File: src/rtl/and_vector_driver_pkg.sv
// Shared types and helpers for the AND-gate vector driver.
// Holds the FSM state encoding and the golden AND reference.
package and_tb_pkg;

    typedef enum logic [1:0] {IDLE, APPLY, SAMPLE, DONE} state_t;

    localparam int MAX_VEC = 4;

    function automatic logic exp_and(input logic [1:0] idx);
        return idx[0] & idx[1];
    endfunction

endpackage

File: src/rtl/and_vector_driver_sat_counter.sv
// Saturating up-counter with synchronous clear.
// Used for the per-run mismatch count.
module sat_counter #(
    parameter int W = 8
) (
    input  logic         clk,
    input  logic         rst_n,
    input  logic         clr,
    input  logic         inc,
    output logic [W-1:0] cnt
);

    logic [W-1:0] cnt_q;

    always_ff @(posedge clk or negedge rst_n) begin
        if (!rst_n) begin
            cnt_q <= '0;
        end else if (clr) begin
            cnt_q <= '0;
        end else if (inc && (cnt_q != {W{1'b1}})) begin
            cnt_q <= cnt_q + 1'b1;
        end
    end

    assign cnt = cnt_q;

endmodule

File: src/rtl/and_vector_driver.sv
// Clocked exhaustive stimulus/check stage for a 2-input AND gate:
// drives a/b per vector, samples r after a hold period, tallies mismatches.
module and_vector_driver
    import and_tb_pkg::*;
#(
    parameter int N_VEC       = 4,
    parameter int HOLD_CYCLES = 4,
    parameter int ERR_W       = 8
) (
    input  logic             clk,
    input  logic             rst_n,
    input  logic             start,
    output logic             a,
    output logic             b,
    input  logic             r,
    output logic             busy,
    output logic             done,
    output logic             pass,
    output logic             mismatch,
    output logic [ERR_W-1:0] err_cnt,
    output logic [1:0]       first_fail,
    output logic [1:0]       vec_idx
);

    localparam int             NV        = (N_VEC > MAX_VEC) ? MAX_VEC : N_VEC;
    localparam int             HW        = (HOLD_CYCLES > 1) ? $clog2(HOLD_CYCLES) : 1;
    localparam logic [HW-1:0]  HOLD_LAST = HW'(HOLD_CYCLES - 1);
    localparam logic [1:0]     LAST_VEC  = 2'(NV - 1);

    state_t        state_q, state_d;
    logic [1:0]    vec_q, vec_d;
    logic [HW-1:0] hold_q, hold_d;
    logic          a_q, a_d, b_q, b_d;
    logic          busy_q, busy_d, done_q, done_d, pass_q, pass_d;
    logic          mm_q, mm_d;
    logic [1:0]    ff_q, ff_d;
    logic          err_clr, err_inc, mm_now;

    sat_counter #(.W(ERR_W)) u_err_cnt (
        .clk   (clk),
        .rst_n (rst_n),
        .clr   (err_clr),
        .inc   (err_inc),
        .cnt   (err_cnt)
    );

    // Compare against what is actually on the pins, not the internal index.
    assign mm_now = (r != exp_and({b_q, a_q}));

    always_comb begin
        state_d = state_q;
        vec_d   = vec_q;
        hold_d  = hold_q;
        a_d     = a_q;
        b_d     = b_q;
        busy_d  = busy_q;
        done_d  = done_q;
        pass_d  = pass_q;
        ff_d    = ff_q;
        mm_d    = 1'b0;
        err_clr = 1'b0;
        err_inc = 1'b0;
        case (state_q)
            IDLE, DONE: begin
                if (start) begin
                    state_d = APPLY;
                    vec_d   = '0;
                    hold_d  = '0;
                    a_d     = 1'b0;
                    b_d     = 1'b0;
                    busy_d  = 1'b1;
                    done_d  = 1'b0;
                    pass_d  = 1'b0;
                    ff_d    = '0;
                    err_clr = 1'b1;
                end
            end
            APPLY: begin
                if (hold_q == HOLD_LAST) begin
                    state_d = SAMPLE;
                    hold_d  = '0;
                end else begin
                    hold_d  = hold_q + 1'b1;
                end
            end
            SAMPLE: begin
                if (mm_now) begin
                    mm_d    = 1'b1;
                    err_inc = 1'b1;
                    if (err_cnt == '0) ff_d = vec_q;
                end
                if (vec_q == LAST_VEC) begin
                    state_d = DONE;
                    busy_d  = 1'b0;
                    done_d  = 1'b1;
                    pass_d  = (err_cnt == '0) && !mm_now;
                end else begin
                    state_d = APPLY;
                    vec_d   = vec_q + 1'b1;
                    a_d     = vec_d[0];
                    b_d     = vec_d[1];
                    hold_d  = '0;
                end
            end
            default: state_d = IDLE;
        endcase
    end

    always_ff @(posedge clk or negedge rst_n) begin
        if (!rst_n) begin
            state_q <= IDLE;
            vec_q   <= '0;
            hold_q  <= '0;
            a_q     <= 1'b0;
            b_q     <= 1'b0;
            busy_q  <= 1'b0;
            done_q  <= 1'b0;
            pass_q  <= 1'b0;
            mm_q    <= 1'b0;
            ff_q    <= '0;
        end else begin
            state_q <= state_d;
            vec_q   <= vec_d;
            hold_q  <= hold_d;
            a_q     <= a_d;
            b_q     <= b_d;
            busy_q  <= busy_d;
            done_q  <= done_d;
            pass_q  <= pass_d;
            mm_q    <= mm_d;
            ff_q    <= ff_d;
        end
    end

    assign a          = a_q;
    assign b          = b_q;
    assign busy       = busy_q;
    assign done       = done_q;
    assign pass       = pass_q;
    assign mismatch   = mm_q;
    assign first_fail = ff_q;
    assign vec_idx    = vec_q;

endmodule

File: config.mk
export PLATFORM = ihp-sg13g2
export DESIGN_NAME = and_vector_driver
export DESIGN_NICKNAME = d
export VERILOG_FILES = /design/src/rtl/and_vector_driver_pkg.sv /design/src/rtl/and_vector_driver_sat_counter.sv /design/src/rtl/and_vector_driver.sv
export SDC_FILE = /design/constraint.sdc
export NUM_CORES = 1
export LEC_CHECK = 0
export BUFFER_PORTS_ARGS = -buffer_cell sg13g2_buf_4
export CAP_MARGIN = 20
export CELL_PAD_IN_SITES_DETAIL_PLACEMENT = 0
export CELL_PAD_IN_SITES_GLOBAL_PLACEMENT = 1
export CORE_ASPECT_RATIO = 0.75
export CORE_MARGIN = 35
export CORE_UTILIZATION = 30
export CTS_CLUSTER_SIZE = 4
export DETAILED_ROUTE_END_ITERATION = 7
export GPL_ROUTABILITY_DRIVEN = 0
export PLACE_DENSITY = 0.63
export SKIP_LAST_GASP = 1
export SYNTH_ARGS = -nofsm -noshare
export SYNTH_HDL_FRONTEND = slang
export SYNTH_SLANG_ARGS = --single-unit
File: constraint.sdc
create_clock -name clk -period 2.7 [get_ports clk]
set_input_delay 0.54 -clock clk [delete_from_list [all_inputs] [get_ports clk]]
set_output_delay 0.54 -clock clk [all_outputs]
set_load 0.02 [all_outputs]
==> results of run 1 <==
[cells in the mapped netlist]
cell type / count
nor2b_2: 1
nor4_1: 4
buf_8: 1
nand3_1: 5
nand4_1: 4
dfrbpq_1: 20
xnor2_1: 2
nor2_1: 9
and3_1: 2
buf_1: 3
xor2_1: 1
inv_1: 8
nand2_2: 1
nand2_1: 5
a221oi_1: 2
a22oi_1: 1
and4_1: 3
o21ai_1: 7
and2_1: 10
a21o_1: 2
nand2b_1: 4
nor3_1: 5
a21oi_1: 3
nor2b_1: 2
mux2_1: 5
[report_power, final]
group / internal, mW / total, mW / switching, mW
clock: 0.0680 / 0.130 / 0.0623
combinational: 0.0842 / 0.185 / 0.100
sequential: 0.467 / 0.509 / 0.0423
[cells by family (layout without fill, tap and decap cells)]
group                     Yosys count  after routing  share of synthesized area [%]
AOI/OAI and AO/OA                  15             15                           8.32
DFF                                20             20                           52.2
xor gates and xnor gates            3              3                           2.32
and+or+nand+nor                    55             55                           27.6
muxes                               5              5                           4.84
buffers and inverters              12             37                           4.74
[layer usage]
layer | global-route usage [%] | up-vias
Metal4 | 0 | 0
Metal3 | 4.64 | 6
Metal1 | - | 452
Metal2 | 4.85 | 377
Metal5 | 0 | -
[tightest hold or removal path, stage by stage, from the launching register on]
cell,delay [ns]
dfrbpq_1,0.18
nand2_1,0.04
o21ai_1,0.05
[sequential cells by signal (all words and copies together) (netlist names)]
register	count
b	1
u_err_cnt.cnt	8
first_fail	2
pass	1
mismatch	1
done	1
hold_q	2
a	1
state_q	2
busy	1
[final cells by class]
type / instances / share of cell area [%]
clock buffers: 5 / 3.25
flip-flops and latches: 20 / 43.9
repair buffers: 24 / 14.6
inverters: 8 / 1.95
multi-input cells: 78 / 36.2
[stage by stage]
stage | util, % | setup slack (ns)
after CTS | 38.0 | 1.54
after detailed placement | 36.8 | 1.39
after floorplan | - | 1.45
after global placement | 36.8 | 1.41
final | 38.0 | 1.56
after global routing | 38.0 | 1.48
[how the worst max path moves through the flow]
stage                           from               end  slack [ns]  cells after the start
after floorplan                    r     first_fail[0]        1.45                      3
after global placement             r  u_err_cnt.cnt[5]        1.41                      5
after detailed placement           r  u_err_cnt.cnt[5]        1.39                      5
after CTS                 state_q[0]  u_err_cnt.cnt[4]        1.54                      4
after global routing      state_q[0]  u_err_cnt.cnt[4]        1.48                      4
final                     state_q[0]  u_err_cnt.cnt[4]        1.56                      4
==> reports/metrics.csv, run 1 <==
metric,value,unit
Metal2 wire length,1750,um
FP Rows,17,
num tapcells,0,
Metal4 wire length,44,um
worst skew pair latency,0.19,ns
FF-to-FF setup slack,1.56,ns
# clock sinks,20,
core area,5860,sq um
Final Hold Vio Count,0,
cell area after synthesis,1880,sq um
Placed Area,2160,sq um
clock slew at reported path FFs,0.04,ns
HP Class,flip-flop to flip-flop,
cell chain of the critical path,"xnor2_1, nand2_1, and2_1, mux2_1",
# diodes,0,
Max Cap Viol,0,
max-fanout violation count,0,
R2R depth,4,
Top delay family on crit path,simple AND/OR/NAND/NOR gates,
Pre-Repair DR Iteration Count,4,
Crit. End Element,flip-flop,
hold slack,0.300,ns
Root Driver,buf_4,
Reg area,980,sq um
GRT Overall Usage,2.37,%
synthesized net count,114,
Synth top area share,52.2,%
Critical R2R Capture,u_err_cnt.cnt[4],
worst vdd ir,0.00247,V
vias in the first global route,841,
"Power, Total",0.824,mW
Startpoint Class,flip-flop,
die height,138,um
drt total wl,3840,um
initial drt markers,35,
ANT nets after route,0,
fin crit share,42.2,%
Leak,239,nW
Crit Path Category,flip-flop to flip-flop,
Slew @ Worst Pin,0.263,ns
Multi-input gate area,807,sq um
vias after detailed routing,835,
Routed Metal3 length,2040,um
max layer used,Metal4,
RSZ-0062 raised after global routing,false,
Min-Delay Endpoint,pass,
antenna violations before repair,0,
# port buffers,21,
r2r startpoint,state_q[0],
TritonCTS clock tree,done,
CP max stage delay,0.27,ns
pin count of the biggest net entering global routing,9,
Yosys warning total,1,
vias per cell,6.19,
Syn Area/Cell,17.1,sq um
# nets final,141,
"commonest non-fill, non-tap cell in the layout",buf_4,
full die area,22300,sq um
fin cells,135,
hold_buf cts,0,
H-tree depth,2,
CP bufs+invs,0,
Die Wd,161,um
final setup TNS,0,ns
Post-Place Cells,130,
Tmin final,1.14,ns
Initial Util,32.0,%
outcome,"finished, final reports clean",
final setup fails,0,
power per standard cell area,370,nW/um^2
clk buf depth,2,
sequential fraction of the synthesis area,52.2,%
Peak Freq,878,MHz
per-cell routed wire length,28.4,um
I/O Pins,22,
Synth area leaders,"dfrbpq_1 (52%), and2_1 (4.8%), mux2_1 (4.8%)",
postcts setup bufs,0,
first-pass GRT wire length,5750,um
Mapped Cells,110,
CP Max Fanout,8,
GRT overflow,0,
post-synth top area cell,dfrbpq_1,
Area Overhead vs Synth,18.9,%
hold path depth,2,
Clock Skews,0.00161,ns
headroom to the max-slew limit,89.5,%
Slowest cell on crit path,dfrbpq_1,
hpwl dp,3050,um
Num CTS Buffers,5,
"Arr. time, crit path",1.21,ns
most frequent cells in the layout,"buf_4 (26), dfrbpq_1 (20), and2_1 (10)",
pins over their slew limit,0,
fillers,373,
layout cell share with drive strength beyond 1,20.7,%
post-CTS resize count,0,
startpoint of the most critical hold path,pass,
Worst Path Required,2.77,ns
"FF+latch count, synth",20,
post-route cell area,2230,sq um
Cell variety after synth,25,
DRC violation count after routing,0,
Power figures use the tool's default switching activity.
==> inputs of run 2 (changes only) <==
==> constraint.sdc (replaced) <==
create_clock -name clk -period 1.1 [get_ports clk]
set_input_delay 0.22 -clock clk [delete_from_list [all_inputs] [get_ports clk]]
set_output_delay 0.22 -clock clk [all_outputs]
set_load 0.02 [all_outputs]
==> reports/metrics.csv, run 2 (same netlist as run 1, synthesis figures left out) <==
metric,value,unit,change
"Arr. time, crit path",1.14,ns,was 1.21 ns
headroom to the max-slew limit,90.8,%,was 89.5%
Area Overhead vs Synth,25.5,%,was 18.9%
max-fanout violation count,0,,unchanged
vias in the first global route,920,,was 841
pins over their slew limit,0,,unchanged
Crit. End Element,flip-flop,,unchanged
hold slack,0.217,ns,was 0.300 ns
pin count of the biggest net entering global routing,9,,unchanged
Peak Freq,940,MHz,was 878 MHz
# nets final,155,,was 141
vias per cell,5.96,,was 6.19
# clock sinks,20,,unchanged
Largest register FFs,8,,unchanged
Leak,229,nW,was 239 nW
GRT overflow,0,,unchanged
antenna violations before repair,0,,unchanged
Startpoint Class,flip-flop,,unchanged
drt total wl,4070,um,was 3840 um
power per standard cell area,890,nW/um^2,was 370 nW/um^2
core area,5860,sq um,unchanged
# port buffers,21,,unchanged
Die Wd,161,um,unchanged
Root Driver,buf_4,,unchanged
Tmin final,1.06,ns,was 1.14 ns
CP Max Fanout,6,,was 8
Crit Path Category,flip-flop to flip-flop,,unchanged
full die area,22300,sq um,unchanged
outcome,"finished, final reports clean",,unchanged
Max Cap Viol,0,,unchanged
layout cell share with drive strength beyond 1,22.1,%,was 20.7%
H-tree depth,2,,unchanged
I/O Pins,22,,unchanged
RSZ-0062 raised after global routing,true,,was false
# diodes,0,,unchanged
HP Class,primary input to flip-flop,,was flip-flop to flip-flop
clk buf depth,2,,unchanged
initial drt markers,27,,was 35
vias after detailed routing,888,,was 835
GRT Overall Usage,2.51,%,was 2.37%
clock slew at reported path FFs,0.04,ns,about the same
worst skew pair latency,0.19,ns,about the same
Clock Skews,0.00174,ns,was 0.00161 ns
fillers,380,,was 373
"commonest non-fill, non-tap cell in the layout",buf_4,,unchanged
Multi-input gate area,818,sq um,was 807 sq um
"Power, Total",2.10,mW,was 0.824 mW
Slew @ Worst Pin,0.231,ns,was 0.263 ns
fin crit share,96.7,%,was 42.2%
Final Hold Vio Count,0,,unchanged
TritonCTS clock tree,done,,unchanged
hpwl dp,3260,um,was 3050 um
Initial Util,32.0,%,unchanged
per-cell routed wire length,27.3,um,was 28.4 um
first-pass GRT wire length,6160,um,was 5750 um
die height,138,um,unchanged
Pre-Repair DR Iteration Count,4,,unchanged
Num CTS Buffers,5,,unchanged
num tapcells,0,,unchanged
ANT nets after route,0,,unchanged
DRC violation count after routing,0,,unchanged
FP Rows,17,,unchanged
Reg area,980,sq um,unchanged
most frequent cells in the layout,"buf_4 (27), dfrbpq_1 (20), buf_1 (13)",,"was buf_4 (26), dfrbpq_1 (20), and2_1 (10)"
final setup fails,0,,unchanged
Worst Path Required,1.17,ns,was 2.77 ns
worst vdd ir,0.00549,V,was 0.00247 V
[run 2: layout make-up]
| cell class | instances | area share, % |
|---|---|---|
| clock buffer | 5 | 3.08 |
| timing repair buffer | 38 | 18.7 |
| inverter | 8 | 1.85 |
| sequential | 20 | 41.6 |
| multi-input combinational | 78 | 34.7 |
[run 2: power by group]
| part | internal, mW | switching (mW) |
|---|---|---|
| clock network | 0.167 | 0.153 |
| logic | 0.255 | 0.299 |
| registers | 1.15 | 0.0761 |
[run 2: per-stage QoR]
step	setup TNS (ns)	worst slack (ns)	std cells	utilization (%)	area (sq um)
6_report	0	0.0361	149	40.2	2360
3_3_place_gp	0	0.0581	142	38.5	2250
3_5_place_dp	0	0.0391	142	38.5	2250
4_1_cts	0	0.0310	147	39.7	2330
2_1_floorplan	0	0.00564	110	-	1880
5_1_grt	-0.0266	-0.0207	149	40.2	2360
[run 2: path summary, 6_finish.rpt]
path	from	to	slack, ns	depth (start not counted)
worst max-delay path	state_q[1]	u_err_cnt.cnt[4]	0.04	4
worst min-delay path	r	pass	0.22	3
worst max register to register	state_q[1]	u_err_cnt.cnt[4]	0.04	4
worst min register to register	busy	busy	0.30	2
max in group asynchronous	rst_n	u_err_cnt.cnt[1]	0.65	2
min in group asynchronous	rst_n	hold_q[1]	0.23	1
[run 2: worst max-delay path, stage by stage, from the launching register on]
cell	delay, ns
dfrbpq_1	0.24
nor2b_2	0.16
nand3_1	0.15
nor4_1	0.20
mux2_1	0.21
[run 2: repair_timing]
item | 4_1_cts | 5_1_grt
endpoints found under the hold margin | 0 | 0
endpoints found under the setup margin | 0 | 7
gates resized for setup | 0 | 2
setup buffers | 0 | 2
hold buffers | 0 | 0
[run 2: metal layers]
metal   share of wire (%)  wire length (um)  GRT usage (%)  vias to the layer above
Metal3                 53              2160           4.92                       12
Metal1                  -                 -              -                      477
Metal2                 45              1850           5.13                      399
Metal5                  0                 0              0                        -
Metal4                1.7                68              0                        0
==> inputs of run 3 (changes only) <==
--- a/config.mk
+++ b/config.mk
@@ -12,6 +12,7 @@
 export CORE_ASPECT_RATIO = 0.75
 export CORE_MARGIN = 35
 export CORE_UTILIZATION = 30
+export CTS_BUF_LIST = sg13g2_buf_8
 export CTS_CLUSTER_SIZE = 4
 export DETAILED_ROUTE_END_ITERATION = 7
 export GPL_ROUTABILITY_DRIVEN = 0
==> reports/metrics.csv, run 3 (same netlist as run 1, synthesis figures left out) <==
metric,value,unit,change
outcome,"finished, final reports clean",,unchanged
num tapcells,0,,unchanged
"Arr. time, crit path",1.08,ns,was 1.14 ns
# port buffers,21,,unchanged
TritonCTS clock tree,done,,unchanged
fillers,374,,was 380
Largest register FFs,8,,unchanged
Metal3 usage,4.92,%,unchanged
vias per cell,5.88,,was 5.96
r2r startpoint,state_q[1],,unchanged
Min-Delay Endpoint,pass,,unchanged
# nets final,155,,unchanged
Num CTS Buffers,5,,unchanged
Critical R2R Capture,u_err_cnt.cnt[4],,unchanged
final setup TNS,0,ns,unchanged
per-cell routed wire length,27.0,um,was 27.3 um
headroom to the max-slew limit,90.9,%,was 90.8%
HP Class,primary input to flip-flop,,unchanged
vias after detailed routing,876,,was 888
Pre-Repair DR Iteration Count,4,,unchanged
pin count of the biggest net entering global routing,9,,unchanged
die height,138,um,unchanged
fin crit share,96.0,%,was 96.7%
Final Hold Vio Count,0,,unchanged
DRC violation count after routing,0,,unchanged
startpoint of the most critical hold path,r,,unchanged
internal cell power,1.74,mW,was 1.57 mW
I/O Pins,22,,unchanged
fin cells,149,,unchanged
full die area,22300,sq um,unchanged
"Power, Total",2.29,mW,was 2.10 mW
Worst Path Required,1.12,ns,was 1.17 ns
switch share,24.0,%,was 25.2%
CP Max Fanout,6,,unchanged
antenna violations before repair,0,,unchanged
worst skew pair latency,0.14,ns,was 0.19 ns
Initial Util,32.0,%,unchanged
Root Driver,buf_8,,was buf_4
hpwl dp,3260,um,unchanged
Area Overhead vs Synth,27.9,%,was 25.5%
worst vdd ir,0.00475,V,was 0.00549 V
Leak,228,nW,was 229 nW
Crit. End Element,flip-flop,,unchanged
clk buf depth,2,,unchanged
GRT overflow,0,,unchanged
Peak Freq,947,MHz,was 940 MHz
Comb pwr share,24.1,%,was 26.4%
final setup fails,0,,unchanged
power per standard cell area,953,nW/um^2,was 890 nW/um^2
ANT nets after route,0,,unchanged
clock slew at reported path FFs,0.03,ns,was 0.04 ns
H-tree depth,2,,unchanged
# clock sinks,20,,unchanged
Startpoint Class,flip-flop,,unchanged
layout cell share with drive strength beyond 1,22.1,%,unchanged
Die Wd,161,um,unchanged
clock network fraction of design power,22.4,%,was 15.3%
GRT Overall Usage,2.51,%,unchanged
max-fanout violation count,0,,unchanged
# diodes,0,,unchanged
Max Cap Viol,0,,unchanged
Tmin final,1.06,ns,about the same
"commonest non-fill, non-tap cell in the layout",buf_4,,unchanged
R2R depth,4,,unchanged
first-pass GRT wire length,6160,um,unchanged
hold path depth,3,,unchanged
FP Rows,17,,unchanged
Post-Place Cells,142,,unchanged
Clock Skews,0.00138,ns,was 0.00174 ns
gr busiest metal,Metal2,,unchanged
drt total wl,4020,um,was 4070 um
FF-to-FF setup slack,0.04,ns,about the same
Net Sw Power,0.550,mW,was 0.527 mW
RSZ-0062 raised after global routing,true,,unchanged
initial drt markers,23,,was 27
pins over their slew limit,0,,unchanged
vias in the first global route,920,,unchanged
Metal4 Use GR,0,%,unchanged
most frequent cells in the layout,"buf_4 (22), dfrbpq_1 (20), buf_1 (13)",,"was buf_4 (27), dfrbpq_1 (20), buf_1 (13)"
core area,5860,sq um,unchanged
Slew @ Worst Pin,0.229,ns,was 0.231 ns
Crit Path Category,flip-flop to flip-flop,,unchanged
Metal2 usage,5.13,%,unchanged
portion of total power attributed to sequential cells,53.5,%,was 58.3%
[run 3: layout make-up]
class                           instances  area [sq um]  share of cell area (%)
Multi-Input combinational cell         78           818                    34.1
Clock buffer                            5           118                    4.91
Inverter                                8          43.5                    1.81
Sequential cell                        20           980                    40.8
Timing Repair Buffer                   38           441                    18.4
[run 3: critical path, cell delays in order, from the launching register on]
cell and delay [ns]:
dfrbpq_1 0.23, nor2b_2 0.15, nand3_1 0.15, nor4_1 0.20, mux2_1 0.21
[run 3: timing repair]
| action | in CTS | in global routing |
|---|---|---|
| endpoints found under the hold margin | 0 | 0 |
| resized for setup | 0 | 2 |
| hold buffers | 0 | 0 |
| setup buffers | 0 | 2 |
| endpoints found under the setup margin | 0 | 7 |
[run 3: stage by stage]
stage / hold slack, ns / instance area (sq um) / util [%] / setup slack, ns
after detailed placement: 0.295 / 2250 / 38.5 / 0.0391
after global placement: 0.286 / 2250 / 38.5 / 0.0581
after global routing: 0.275 / 2400 / 41.0 / -0.0166
final: 0.264 / 2400 / 41.0 / 0.0440
after CTS: 0.264 / 2370 / 40.5 / 0.0363
after floorplan: 0.299 / 1880 / - / 0.00564
[run 3: worst max path at each step]
stage / cells past startpoint / slack (ns) / to / from
finish: 4 / 0.04 / u_err_cnt.cnt[4] / state_q[1]
global placement: 4 / 0.06 / u_err_cnt.cnt[4] / state_q[1]
floorplan: 4 / 0.006 / first_fail[0] / b
CTS: 5 / 0.04 / u_err_cnt.cnt[2] / state_q[1]
global route: 4 / -0.02 / u_err_cnt.cnt[4] / state_q[1]
detailed placement: 4 / 0.04 / first_fail[1] / r
[run 3: power by group through the flow]
stage | Sequential [mW] | Combinational [mW] | Clock (mW)
2_1_floorplan | 1.24 | 0.341 | 0
3_3_place_gp | 1.23 | 0.553 | 0
3_5_place_dp | 1.23 | 0.555 | 0
4_1_cts | 1.23 | 0.556 | 0.529
5_1_grt | 1.24 | 0.619 | 0.551
6_report | 1.22 | 0.552 | 0.512
[run 3: routing by layer]
layer   up-vias  wire (um)
Metal1      480          -
Metal2      383       1840
Metal3       13       2120
Metal4        0         54
Metal5        -          0
